[src/rtl/jk_excitation_driver.sv]
// JK excitation driver: turns a target word into a one-cycle J/K drive for a JK
// flip-flop bank, then reads the bank back and flags bits that failed or drifted.
module jk_excitation_driver #(
  parameter int unsigned WIDTH      = 4,
  parameter bit          USE_TOGGLE = 1'b0
) (
  input  logic             clk,
  input  logic             reset_async,
  input  logic             in_valid,
  output logic             in_ready,
  input  logic [WIDTH-1:0] in_target,
  input  logic [WIDTH-1:0] q_fb,
  output logic [WIDTH-1:0] j,
  output logic [WIDTH-1:0] k,
  output logic             done,
  output logic             mismatch,
  output logic             hold_err,
  output logic [7:0]       err_count
);

  localparam int unsigned CntW = 8;

  typedef enum logic [1:0] {
    IDLE  = 2'd0,
    DRIVE = 2'd1,
    CHECK = 2'd2
  } state_e;

  state_e           state_q;
  logic [WIDTH-1:0] target_q;
  logic [WIDTH-1:0] q_ref_q;
  logic [WIDTH-1:0] j_q;
  logic [WIDTH-1:0] k_q;
  logic [WIDTH-1:0] j_d;
  logic [WIDTH-1:0] k_d;
  logic [WIDTH-1:0] diff;
  logic             in_ready_q;
  logic             done_q;
  logic             mismatch_q;
  logic             hold_err_q;
  logic [CntW-1:0]  err_count_q;
  logic [CntW-1:0]  err_count_d;

  // Excitation: only bits that must change get a drive; toggle mode uses J=K=1.
  always_comb begin
    diff = q_fb ^ in_target;
    if (USE_TOGGLE) begin
      j_d = diff;
      k_d = diff;
    end else begin
      j_d = diff & in_target;
      k_d = diff & q_fb;
    end
  end

  assign err_count_d = (err_count_q == {CntW{1'b1}}) ? err_count_q
                                                     : err_count_q + CntW'(1);

  always_ff @(posedge clk or posedge reset_async) begin
    if (reset_async) begin
      state_q     <= IDLE;
      target_q    <= '0;
      q_ref_q     <= '0;
      j_q         <= '0;
      k_q         <= '0;
      in_ready_q  <= 1'b0;
      done_q      <= 1'b0;
      mismatch_q  <= 1'b0;
      hold_err_q  <= 1'b0;
      err_count_q <= '0;
    end else begin
      done_q     <= 1'b0;
      mismatch_q <= 1'b0;
      hold_err_q <= 1'b0;
      case (state_q)
        IDLE: begin
          // The bank is undriven here, so any movement is a hold violation.
          if (q_fb != q_ref_q) begin
            hold_err_q  <= 1'b1;
            q_ref_q     <= q_fb;
            err_count_q <= err_count_d;
          end
          if (in_valid && in_ready_q) begin
            target_q   <= in_target;
            j_q        <= j_d;
            k_q        <= k_d;
            in_ready_q <= 1'b0;
            state_q    <= DRIVE;
          end else begin
            in_ready_q <= 1'b1;
            j_q        <= '0;
            k_q        <= '0;
          end
        end
        DRIVE: begin
          j_q     <= '0;
          k_q     <= '0;
          state_q <= CHECK;
        end
        CHECK: begin
          done_q     <= 1'b1;
          mismatch_q <= (q_fb != target_q);
          if (q_fb != target_q) begin
            err_count_q <= err_count_d;
          end
          // Track the real bank value so a failed bit is not re-flagged as drift.
          q_ref_q    <= q_fb;
          in_ready_q <= 1'b1;
          state_q    <= IDLE;
        end
        default: begin
          j_q        <= '0;
          k_q        <= '0;
          in_ready_q <= 1'b0;
          state_q    <= IDLE;
        end
      endcase
    end
  end

  assign in_ready  = in_ready_q;
  assign j         = j_q;
  assign k         = k_q;
  assign done      = done_q;
  assign mismatch  = mismatch_q;
  assign hold_err  = hold_err_q;
  assign err_count = err_count_q;

endmodule
[config.mk]
export PLATFORM = asap7
export DESIGN_NAME = jk_excitation_driver
export DESIGN_NICKNAME = d
export VERILOG_FILES = /design/src/rtl/jk_excitation_driver.sv
export SDC_FILE = /design/constraint.sdc
export NUM_CORES = 1
export LEC_CHECK = 0
export BUFFER_PORTS_ARGS = -buffer_cell BUFx2_ASAP7_75t_R
export CAP_MARGIN = 20
export CORE_MARGIN = 3
export CORE_UTILIZATION = 35
export CORNER = BC
export CTS_CLUSTER_DIAMETER = 25
export DETAILED_ROUTE_END_ITERATION = 7
export HOLD_SLACK_MARGIN = 10.0
export PLACE_DENSITY = 0.63
export RECOVER_POWER = 100
export SYNTH_ARGS = -nofsm -noshare
export SYNTH_HDL_FRONTEND = slang
export SYNTH_SLANG_ARGS = --single-unit
[constraint.sdc]
# times in ps, capacitances in fF
create_clock -name clk -period 200 [get_ports clk]
set_clock_uncertainty 5 [all_clocks]
set_input_delay 50 -clock clk [delete_from_list [all_inputs] [get_ports clk]]
set_output_delay 50 -clock clk [all_outputs]
set_load 0.5 [all_outputs]
Word level (Yosys, flattened, before mapping)
Index checks and enable logic that the tools add are counted.
{"block": "word_totals", "elab_cells": 46, "inputBits": 11, "register_bits": 30, "out_inout_bits": 20}
{"block": "classes", "n_mux": 18, "n_reduce_logical": 6, "addsub": 1, "eq_ne": 8, "bitwise_logic": 3}
{"cell": "8-bit two-way mux", "count": 3}
{"cell": "4-bit one-hot mux with 2 select lines", "count": 3}
{"cell": "8-bit one-hot mux with 2 select lines", "count": 1}
{"cell": "4-bit two-way mux", "count": 3}
{"cell": "8-bit by 1-bit adder with 8-bit output, second input constant", "count": 1}
{"cell": "4-bit bitwise AND", "count": 2}
{"cell": "8-bit == test, second input constant", "count": 1}
{"cell": "4-bit inequality test", "count": 2}
{"cell": "2-bit inequality test, second input constant", "count": 3}
{"cell": "1-bit two-way mux", "count": 5}
{"cell": "2-bit one-hot mux with 2 select lines", "count": 1}
{"cell": "2-bit AND reduction", "count": 2}
{"cell": "4-bit XOR", "count": 1}
{"cell": "1-bit one-hot mux with 3 select lines", "count": 1}
{"cell": "3-bit AND reduction", "count": 1}
{"cell": "2-bit by 1-bit == test with 1-bit output, second input constant", "count": 1}
{"cell": "2-bit == test, second input constant", "count": 1}
{"cell": "2-bit zero test", "count": 1}
{"cell": "2-bit two-way mux", "count": 1}
{"cell": "2-bit nonzero test", "count": 1}
{"cell": "1-bit logical AND", "count": 1}

Depth between registers and ports, before layout
Gate-level depths: netlist of the first run.
{"block": "depth", "ltp_word": 4, "ltp_mapped": 6, "depth_no_buf": 6}

Least setup slack after synthesis of the first run
OpenSTA, ideal clock, no wires.
{"block": "synth_path", "kind": "flip-flop to flip-flop", "start": "register err_count_q[1] (netlist: err_count[1])", "end": "register err_count_q[1] (netlist: err_count[1])", "path_buffers": 0, "setup_ps": 15.6, "setup_slack_ps": 12.8, "arrival_ps": 166.6, "required_time_ps": 179.4, "synth_period_minus_slack_ps": 187.2, "stages_incl_launch_ff": 5, "cell_sequence": "DFFASRHQNx1 > OR5x1 > OR4x1 > OA211x2 > XNOR2x1"}
{"block": "synth_between", "elab_chain_cells": 4, "elab_cells_between_ends": 6, "classes_between": "add/sub: 1; eq/ne: 1; mux: 4"}
{"item": "start: declaration", "line_no": "41", "rtl": "logic [CntW-1:0] err_count_q;"}
{"item": "start signal: assignment", "line_no": "81", "rtl": "err_count_q <= err_count_d;"}
{"item": "start signal: assignment", "line_no": "104", "rtl": "err_count_q <= err_count_d;"}
{"item": "8-bit by 1-bit adder with 8-bit output or 8-bit == test (tied branches)", "line_no": "57, 56"}
{"item": "8-bit two-way mux (*)", "line_no": "56", "rtl": "assign err_count_d = (err_count_q == {CntW{1'b1}}) ? err_count_q"}
{"item": "8-bit two-way mux, on equally long branches", "line_no": "103, 78"}
{"item": "8-bit one-hot mux with 2 select lines (*)", "line_no": "75", "rtl": "case (state_q)"}
Mark *: on every way between the ends. The rest lies on a longest branch, timed or not. The select of a mux whose other input is x is not followed.
A chain may end at the register's enable or synchronous reset.

Final worst setup path of the first run
{"block": "layout_path", "start": "register err_count_q[0] (netlist: err_count[0])", "end": "output port err_count[0]"}
{"item": "end: declaration", "line_no": "18", "rtl": "output logic [7:0] err_count"}
No word-level cell between the ends.

==> out/summary.txt, run 1 <==
status - finished, final reports clean
Crit Path Class - flop to output pin
Clock transition at path regs - 22 ps
placer congestion estimate - 0.525
Multi-input gate area - 7.58 um2
CTS Buffer Depth - 2
I/O Buffers - 30
final std cells w/o fill - 264
post-CTS setup buffer count - 0
core area - 55.9 um2
chip height - 13.7 um
Netlist cell types - 24
H-tree Lvls - 2
Wirelength per Cell - 1.56 um
M3 wire length - 169 um
CP Max Fanout - 4
total grt overflow - 0
Layout area overhead - 31.1%
Worst Min Path Start - in_target[2]
io pins - 31
Sequential Power Share - 0.420
internal power - 0.000497 W
Diodes inserted - 0
worst relative slew slack - 0.697
Starting Density - 0.374
final hold violations - 0
top_reg_cell synth - DFFASRHQNx1
hold endpoint - target_q[2]
commonest cells in the synthesized netlist - INVx1 (33), DFFASRHQNx1 (30), NAND2x1 (11), OA21x2 (10), XNOR2x1 (10)
sequential share of the synthesized area - 0.544
Async SR Flop Fraction - 1.00
Root Buffer - BUFx2
mapped cell area - 20.9 um2
dpl ws - 4.04 ps
Net Sw Power - 0.000240 W
via count - 1342
area of the die - 188 um2
R2R cell count - 6
number of DRC markers in iteration 0 - 70
Setup WS post-layout - 15.9 ps
fmax - 5430 MHz
ANT nets after route - 0
layout cell share with drive strength beyond 1 - 0.362
overall routed net length - 412 um
crit end category - output pin
dpl cells - 256
M2 WL - 160 um
Ys Warns - 1
Yosys reg bits - 30
VDD IR-drop max - 4.90 mV
Finish-stage setup viols - 0
via/cell ratio - 5.08
R2R Setup Slk - 17 ps
vias in the first global route - 1301
Sum Neg Setup Slack - 0 ps
top cells by area, synth - DFFASRHQNx1 (54%), XNOR2x1 (8.4%), INVx1 (6.9%), OA21x2 (4.9%), NAND2x1 (4.6%)
final critical-path required period - 184 ps
syn_area_per_cell - 0.157 um2
largest net degree at the start of global routing - 31
Power Dens Cells - 26900 mW/mm2
first-pass GRT wire length - 665 um
clock share of power - 0.234
top-count cell post-synth - INVx1
max-cap violations - 0
FF/Latch Area - 11.4 um2
HPWL after DPL - 335 um
TritonCTS Buffers - 5
CP Launch Type - flop
highest routed layer - M5
# rows - 27
Tcrit/Tclk final - 0.921
hold depth - 2
DRC viols - 0
Gate power share - 0.345
crit path DAT - 129 ps
CTS tree - built
WP data required - 145 ps
Nets - 220
HP Class - input pin to flop
cell area after layout - 27.4 um2
Hold Buf Count CTS - 0
Reg-to-Reg Start - state_q[1]
RSZ-0062 raised after global routing - false
top-area cell type share of the netlist area - 0.544
Worst R2R End - err_count[2]
die width - 13.7 um
Worst Tran Pin Value - 97.1 ps
Net Sw Frac - 0.326
largest area contributor in the netlist - DFFASRHQNx1
GRT Overall Usage - 0.0276
Placed Area - 26.8 um2
first drt pass iteration count - 4
Fill cells - 302
worst skew pair latency - 37 ps
post-cts sizing count - 0
Max Slew Vio Count - 0
Leakage Power - 14.5 nW
M4 WL post-DR - 62 um
CTS Sinks - 30
Worst Hold Margin - 22.1 ps
Cells after Synth - 133
[state kept, by name (all words and copies together) (netlist names)]
name	flops
done	1
err_count	8
hold_err	1
in_ready	1
j	4
k	4
mismatch	1
q_ref_q	4
state_q	2
target_q	4
[kinds of logic after synthesis]
family	after synthesis	synth area share
xor+xnor	14	0.114
other cells	1	0.00209
simple gates	23	0.107
compound gates	27	0.144
buf+inv	38	0.0886
flops	30	0.544
[placed cells by master (no fill, tap or decap), types with 2 or more instances in the layout]
cell	instances
AND2x2	3
AO32x1	7
BUFx2	44
BUFx3	4
DFFASRHQNx1	30
INVx1	34
INVx2	2
NAND2x1	11
OA211x2	6
OA21x2	10
OR4x1	4
TIEHIx1	30
XNOR2x1	10
XNOR2x2	4
[worst max path at each step]
stage                             from            to  slack, ps  cells past startpoint
after global routing      err_count[0]  err_count[0]          8                      3
final                     err_count[0]  err_count[0]         16                      3
after detailed placement       q_fb[3]  err_count[4]          4                      6
after global placement         q_fb[3]  err_count[5]          4                      6
after CTS                 err_count[0]  err_count[0]         17                      3
after floorplan           err_count[1]  err_count[1]         13                      4
[routing by layer]
| metal | vias up | global-route usage |
|---|---|---|
| M1 | 531 | - |
| M2 | 728 | 0.0564 |
| M3 | 64 | 0.0453 |
| M4 | 19 | 0.0253 |
| M5 | 0 | 0.0105 |
| M6 | 0 | 0 |
| M7 | - | 0 |
[metrics by stage]
step	power [W]	utilization
floorplan	0.000529	-
global placement	0.000579	0.479
detailed placement	0.000580	0.479
CTS	0.000750	0.494
global route	0.000766	0.490
finish	0.000737	0.490
[cell type report]
type                       count  area share
multi-input combinational     64       0.277
inverter                      36      0.0585
tap                           54      0.0574
tie                           30      0.0479
timing repair buffer          42       0.114
clock buffer                   8      0.0309
sequential                    30       0.415
[critical path: stages, from the launching register on]
cell and delay [ps]:
DFFASRHQNx1 46, BUFx2 23, INVx1 10, BUFx2 14
[power groups by stage]
stage | clock [W] | sequential, W | combinational, W
final | 0.000173 | 0.000310 | 0.000254
after global routing | 0.000181 | 0.000315 | 0.000269
after CTS | 0.000175 | 0.000311 | 0.000264
after detailed placement | 0 | 0.000316 | 0.000264
after global placement | 0 | 0.000316 | 0.000263
after floorplan | 0 | 0.000312 | 0.000217
(Power assumes the default switching activity.)
==> inputs of run 2 (changes only) <==
Settings changed: PLACE_DENSITY 0.63 to 0.65.
Clock period 200 ps to 160 ps, I/O delays scaled along.
==> run 2 against run 1 <==
Compared with the run above: non-clock buffer count rose by 38; sequential power rose by 22%; global-route usage rose by 0.21 points; clock power rose by 24%; critical endpoint is now err_count[4]; count of clock-buffer cells in the layout did not move; sequential share of layout area fell by 5.3 points; the run now ends with setup timing unresolved; wire length rose by 13%; final cell count rose by 14%.
==> out/summary.txt, run 2 (synthesized netlist as in run 1, its figures left out) <==
Net Sw Frac - 0.313 (was 0.326)
Buf/Inv on CP - 0 (was 3)
internal power - 0.000739 W (was 0.000497 W)
cell area after layout - 31.4 um2 (was 27.4 um2)
GRT M3 Usage - 0.0528 (was 0.0453)
CTS tree - built (unchanged)
Wirelength per Cell - 1.55 um (was 1.56 um)
Nets - 258 (was 220)
R2R Setup Slk - -20 ps (was 17 ps)
WP data required - 177 ps (was 145 ps)
GRT M2 Usage - 0.0565 (was 0.0564)
crit path DAT - 197 ps (was 129 ps)
chip height - 13.7 um (unchanged)
Starting Density - 0.374 (unchanged)
via/cell ratio - 5.03 (was 5.08)
Crit Path Class - flop to flop (was flop to output pin)
RSZ-0062 raised after global routing - true (was false)
Slowest-stage cell, CP - DFFASRHQNx1 (unchanged)
area of the die - 188 um2 (unchanged)
io pins - 31 (unchanged)
HP Class - input pin to flop (unchanged)
crit-path leading delay family - simple AND/OR/NAND/NOR gates (was buffers and inverters)
first drt pass iteration count - 4 (unchanged)
Tcrit/Tclk final - 1.12
Net Sw Power - 0.000337 W (was 0.000240 W)
worst relative slew slack - 0.781 (was 0.697)
H-tree Lvls - 2 (unchanged)
TritonCTS Buffers - 5 (unchanged)
Power Dens Cells - 34200 mW/mm2 (was 26900 mW/mm2)
Fill cells - 330 (was 302)
Worst Tran Pin Value - 70.1 ps (was 97.1 ps)
via count - 1519 (was 1342)
clock share of power - 0.199 (was 0.234)
I/O Buffers - 30 (unchanged)
DRC viols - 0 (unchanged)
vias in the first global route - 1483 (was 1301)
first-pass GRT wire length - 728 um (was 665 um)
CTS Sinks - 30 (unchanged)
Layout area overhead - 50.3% (was 31.1%)
Sum Neg Setup Slack - -131 ps (was 0 ps)
Max Slew Vio Count - 0 (unchanged)
layout cell share with drive strength beyond 1 - 0.508 (was 0.362)
Top Usage Layer GRT - M2 (unchanged)
# rows - 27 (unchanged)
Sequential Power Share - 0.350 (was 0.420)
final hold violations - 0 (unchanged)
Clock transition at path regs - 21 ps (was 22 ps)
worst skew pair latency - 37 ps (about the same)
HPWL after DPL - 355 um (was 335 um)
CP Max Fanout - 6 (was 4)
number of DRC markers in iteration 0 - 71 (was 70)
Gate power share - 0.451 (was 0.345)
Leakage Power - 19.6 nW (was 14.5 nW)
final critical-path required period - 180 ps
total grt overflow - 0 (unchanged)
placer congestion estimate - 0.539 (was 0.525)
VDD IR-drop max - 6.31 mV (was 4.90 mV)
M4 usage - 0.0295 (was 0.0253)
Setup WS post-layout - -19.9 ps (was 15.9 ps)
most common cell after layout, fill and taps aside - BUFx3 (was BUFx2)
FF/Latch Area - 11.4 um2 (unchanged)
CP Launch Type - flop (unchanged)
overall routed net length - 467 um (was 412 um)
crit end category - flop (was output pin)
CP Cell Sequence - OR5x1 > OR4x1 > OA211x2 > XNOR2x1 (was BUFx2 > INVx1 > BUFx2)
Multi-input gate area - 7.76 um2 (was 7.58 um2)
die width - 13.7 um (unchanged)
fmax - 5560 MHz
failing checks - setup timing
max-cap violations - 0 (unchanged)
Placed Area - 28.2 um2 (was 26.8 um2)
status - finished with violations (was finished, final reports clean)
Diodes inserted - 0 (unchanged)
final design utilization - 0.562 (was 0.490)
CTS Buffer Depth - 2 (unchanged)
Finish-stage setup viols - 16 (was 0)
Root Buffer - BUFx2 (unchanged)
largest net degree at the start of global routing - 22 (was 31)
Largest register FFs - 8 (unchanged)
Critical Path Max Stage Delay - 45 ps (was 46 ps)
most frequent cells in the layout - BUFx3 (49), BUFx2 (34), DFFASRHQNx1 (30), TIEHIx1 (30), INVx1 (24) (was BUFx2 (44), INVx1 (34), DFFASRHQNx1 (30), TIEHIx1 (30), NAND2x1 (11))
core area - 55.9 um2 (unchanged)
GRT Overall Usage - 0.0297 (was 0.0276)
ANT nets after route - 0 (unchanged)
-- run 2: changes by cell type in the layout (fill, tap and decap cells not counted), sizes merged --
cell  change
BUF      +38
-- run 2: area by class of cell --
type / count / area share
Clock buffer: 8 / 0.0269
Inverter: 36 / 0.0575
Multi-Input combinational cell: 64 / 0.247
Sequential cell: 30 / 0.362
Tap cell: 54 / 0.0501
Tie cell: 30 / 0.0417
Timing Repair Buffer: 80 / 0.215
-- run 2: worst paths after layout --
kind	start	end	cells after the start
max	err_count[3]	err_count[4]	4
min	in_target[2]	target_q[2]	2
max reg2reg	err_count[3]	err_count[4]	4
min reg2reg	j[1]	j[1]	2
max in group asynchronous	reset_async	state_q[0]	4
min in group asynchronous	reset_async	err_count[3]	3
-- run 2: timing repair --
item	CTS	global route
hold buffers	1	0
setup buffers	13	10
pin swaps	9	4
setup endpoints to repair	16	22
gates cloned	0	1
hold endpoints to repair	8	0
resized for setup	17	7
-- run 2: power groups by stage --
stage | Sequential [W] | Combinational (W) | Clock (W)
2_1_floorplan | 0.000390 | 0.000279 | 0
3_3_place_gp | 0.000385 | 0.000425 | 0
3_5_place_dp | 0.000385 | 0.000426 | 0
4_1_cts | 0.000377 | 0.000451 | 0.000219
5_1_grt | 0.000381 | 0.000510 | 0.000228
6_report | 0.000377 | 0.000485 | 0.000214
-- run 2: layer usage --
metal / share of wire / wire [um]
M2: 0.35 / 162
M3: 0.45 / 209
M4: 0.17 / 81
M5: 0.028 / 13
M6: 0 / 0
M7: 0 / 0
-- run 2: stage by stage --
stage | setup WS [ps] | std cells | power (W) | hold slack, ps
after floorplan | -22.6 | 162 | 0.000669 | 35.1
after global placement | -25.8 | 270 | 0.000809 | 36.5
after detailed placement | -26.2 | 270 | 0.000811 | 36.7
after CTS | -20.2 | 292 | 0.00105 | 11.6
after global routing | -23.8 | 302 | 0.00112 | 10.1
final | -19.9 | 302 | 0.00108 | 13.3
==> inputs of run 3 (changes only) <==
Settings changed: ABC_AREA from default to 1, CORE_UTILIZATION 35 to 38, PLACE_DENSITY 0.65 to 0.68, SKIP_CTS_REPAIR_TIMING from default to 1.
==> run 3 against run 2 <==
Compared with the run above: the run still ends with setup timing unresolved; via count up 14%; power up 59%; final cell count up 11%; worst hold slack worse by 1.7 ps; clock power down 20%; global-route usage down 0.053 points; count of clock-buffer cells in the layout down 2; cell area up 13%; first-iteration DRC count down 56%; area after synthesis up 26%; worst setup slack better by 10 ps; synthesized cell count up 30%; critical endpoint is now err_count[0].
==> out/summary.txt, run 3 <==
status - finished with violations (unchanged)
failing checks - setup timing (unchanged)
dpl cells - 313 (was 270)
vias in the first global route - 1664 (was 1483)
dpl ws - -19.8 ps (was -26.2 ps)
Worst Min Path Start - in_target[3] (was in_target[2])
Starting Density - 0.408 (was 0.374)
CTS Sinks - 30 (unchanged)
core area - 64.7 um2 (was 55.9 um2)
layout cell share with drive strength beyond 1 - 0.437 (was 0.508)
Largest register FFs - 8 (unchanged)
worst relative slew slack - 0.690 (was 0.781)
die width - 14.3 um (was 13.7 um)
GRT Overall Usage - 0.0292 (was 0.0297)
M4 WL post-DR - 39 um (was 81 um)
crit path DAT - 187 ps (was 197 ps)
overall routed net length - 486 um (was 467 um)
Reg-to-Reg Start - q_ref_q[2] (was err_count[3])
M2 WL - 172 um (was 162 um)
VDD IR-drop max - 10.2 mV (was 6.31 mV)
largest net degree at the start of global routing - 31 (was 22)
commonest cells in the synthesized netlist - INVx1 (33), DFFASRHQNx1 (30), NOR2x1 (16), NAND2x1 (13), OAI21x1 (13) (was INVx1 (33), DFFASRHQNx1 (30), NAND2x1 (11), OA21x2 (10), XNOR2x1 (10))
Crit Path Class - flop to flop (unchanged)
top_reg_cell synth - DFFASRHQNx1 (unchanged)
Netlist cell types - 25 (was 24)
WP data required - 178 ps (was 177 ps)
Ys Warns - 1 (unchanged)
first drt pass iteration count - 4 (unchanged)
cell area after layout - 35.7 um2 (was 31.4 um2)
Tcrit/Tclk final - 1.06 (was 1.12)
Worst Hold Margin - 11.6 ps (was 13.3 ps)
DRC viols - 0 (unchanged)
largest area contributor in the netlist - DFFASRHQNx1 (unchanged)
final design utilization - 0.551 (was 0.562)
Nets - 288 (was 258)
Setup WS post-layout - -9.51 ps (was -19.9 ps)
Finish-stage setup viols - 17 (was 16)
Power Dens Cells - 47900 mW/mm2 (was 34200 mW/mm2)
via count - 1736 (was 1519)
final hold violations - 0 (unchanged)
first-pass GRT wire length - 791 um (was 728 um)
RSZ-0062 raised after global routing - true (unchanged)
Async SR Flop Fraction - 1.00 (unchanged)
top cells by area, synth - DFFASRHQNx1 (43%), XOR2x2 (6.1%), OAI21x1 (5.7%), INVx1 (5.5%), NOR2x1 (5.3%) (was DFFASRHQNx1 (54%), XNOR2x1 (8.4%), INVx1 (6.9%), OA21x2 (4.9%), NAND2x1 (4.6%))
top-count cell post-synth - INVx1 (unchanged)
R2R cell count - 7 (was 4)
R2R Setup Slk - -10 ps (was -20 ps)
top-area cell type share of the netlist area - 0.431 (was 0.544)
CTS tree - built (unchanged)
fmax - 5900 MHz (was 5560 MHz)
hold depth - 2 (unchanged)
Fill cells - 365 (was 330)
ANT nets after route - 0 (unchanged)
sequential share of the synthesized area - 0.431 (was 0.544)
via/cell ratio - 5.18 (was 5.03)
Diodes inserted - 0 (unchanged)
CTS Buffer Depth - 2 (unchanged)
final std cells w/o fill - 335 (was 302)
crit end category - flop (unchanged)
Placed Area - 33.6 um2 (was 28.2 um2)
TritonCTS Buffers - 5 (unchanged)
Max Slew Vio Count - 0 (unchanged)
Layout area overhead - 35.3% (was 50.3%)
mapped cell area - 26.4 um2 (was 20.9 um2)
CP Max Fanout - 7 (was 6)
HPWL after DPL - 391 um (was 355 um)
hold endpoint - target_q[3] (was target_q[2])
area of the die - 205 um2 (was 188 um2)
most common cell after layout, fill and taps aside - BUFx3 (unchanged)
CP Launch Type - flop (unchanged)
number of DRC markers in iteration 0 - 31 (was 71)
I/O Buffers - 30 (unchanged)
Leakage Power - 20.0 nW (was 19.6 nW)
# rows - 29 (was 27)
io pins - 31 (unchanged)
final critical-path required period - 170 ps (was 180 ps)
chip height - 14.3 um (was 13.7 um)
total grt overflow - 0 (unchanged)
placer congestion estimate - 0.506 (was 0.539)
syn_area_per_cell - 0.152 um2 (was 0.157 um2)
Clock transition at path regs - 21 ps (about the same)
Worst R2R End - err_count[0] (was err_count[4])
max-cap violations - 0 (unchanged)
most frequent cells in the layout - BUFx3 (44), BUFx2 (31), DFFASRHQNx1 (30), TIEHIx1 (30), INVx1 (26) (was BUFx3 (49), BUFx2 (34), DFFASRHQNx1 (30), TIEHIx1 (30), INVx1 (24))
Worst Tran Pin Value - 99.1 ps (was 70.1 ps)
H-tree Lvls - 2 (unchanged)
Root Buffer - BUFx2 (unchanged)
Wirelength per Cell - 1.45 um (was 1.55 um)
HP Class - input pin to flop (unchanged)
Yosys reg bits - 30 (unchanged)
M3 wire length - 240 um (was 209 um)
worst skew pair latency - 37 ps (about the same)
Cells after Synth - 173 (was 133)
-- run 3: cell count changes after synthesis, moves of 7 or more --
cell     previous run  this run
XOR2x2              0        10
XNOR2x1            10         0
OA21x2             10         0
NAND3x1             0         7
NOR2x1              1        16
OAI21x1             1        13
-- run 3: critical path, stage by stage, from the launching register on --
cell and delay (ps):
DFFASRHQNx1 53, XNOR2x2 29, NOR2x1 9, NAND2x1 9, AOI21x1 11, BUFx6f 18
OAI21x1 10, NAND2x2 10
-- run 3: cells by family (layout without fill, tap and decap cells) --
kind of cell | after synthesis | count (layout) | share of synthesized area
buffers and inverters | 43 | 118 | 0.107
other | 1 | 30 | 0.00166
and+or+nand+nor | 50 | 50 | 0.209
DFF | 30 | 30 | 0.431
AOI/OAI and AO/OA | 29 | 29 | 0.127
xor gates and xnor gates | 20 | 20 | 0.124
-- run 3: worst max path at each step --
| stage | slack (ps) | cells past startpoint | to | from |
|---|---|---|---|---|
| 3_5_place_dp | -20 | 9 | err_count[0] | q_fb[1] |
| 2_1_floorplan | -18 | 7 | err_count[1] | err_count[0] |
| 6_report | -10 | 7 | err_count[0] | q_ref_q[2] |
| 5_1_grt | -14 | 7 | err_count[0] | q_ref_q[2] |
| 4_1_cts | -25 | 3 | err_count[0] | err_count[0] |
| 3_3_place_gp | -20 | 9 | err_count[2] | q_fb[1] |
-- run 3: per-layer routing --
metal,vias to the layer above,part of all wire,global-route usage
M7,-,0,0
M6,0,0,0
M5,0,0.066,0.0159
M4,26,0.080,0.0121
M3,70,0.49,0.0588
M2,938,0.35,0.0555
M1,702,-,-
-- run 3: layout make-up --
cell class / instances / area (um2) / area share
clock buffer: 6 / 0.539 / 0.0151
tap: 58 / 1.69 / 0.0474
multi-input combinational: 99 / 12.2 / 0.342
inverter: 34 / 1.74 / 0.0486
timing repair buffer: 77 / 6.77 / 0.190
sequential: 30 / 11.4 / 0.319
tie: 30 / 1.31 / 0.0368
clock inverter: 1 / 0.0729 / 0.00204
-- run 3: power breakdown --
part	internal, W	total (W)	switching [W]
sequential	0.000387	0.000469	0.0000821
combinational	0.000592	0.00107	0.000478
clock	0.0000734	0.000171	0.0000972
-- run 3: stage by stage --
step	power [W]	setup TNS [ps]
3_5_place_dp	0.00145	-212
2_1_floorplan	0.00118	-201
5_1_grt	0.00178	-195
4_1_cts	0.00162	-198
3_3_place_gp	0.00145	-207
6_report	0.00171	-113
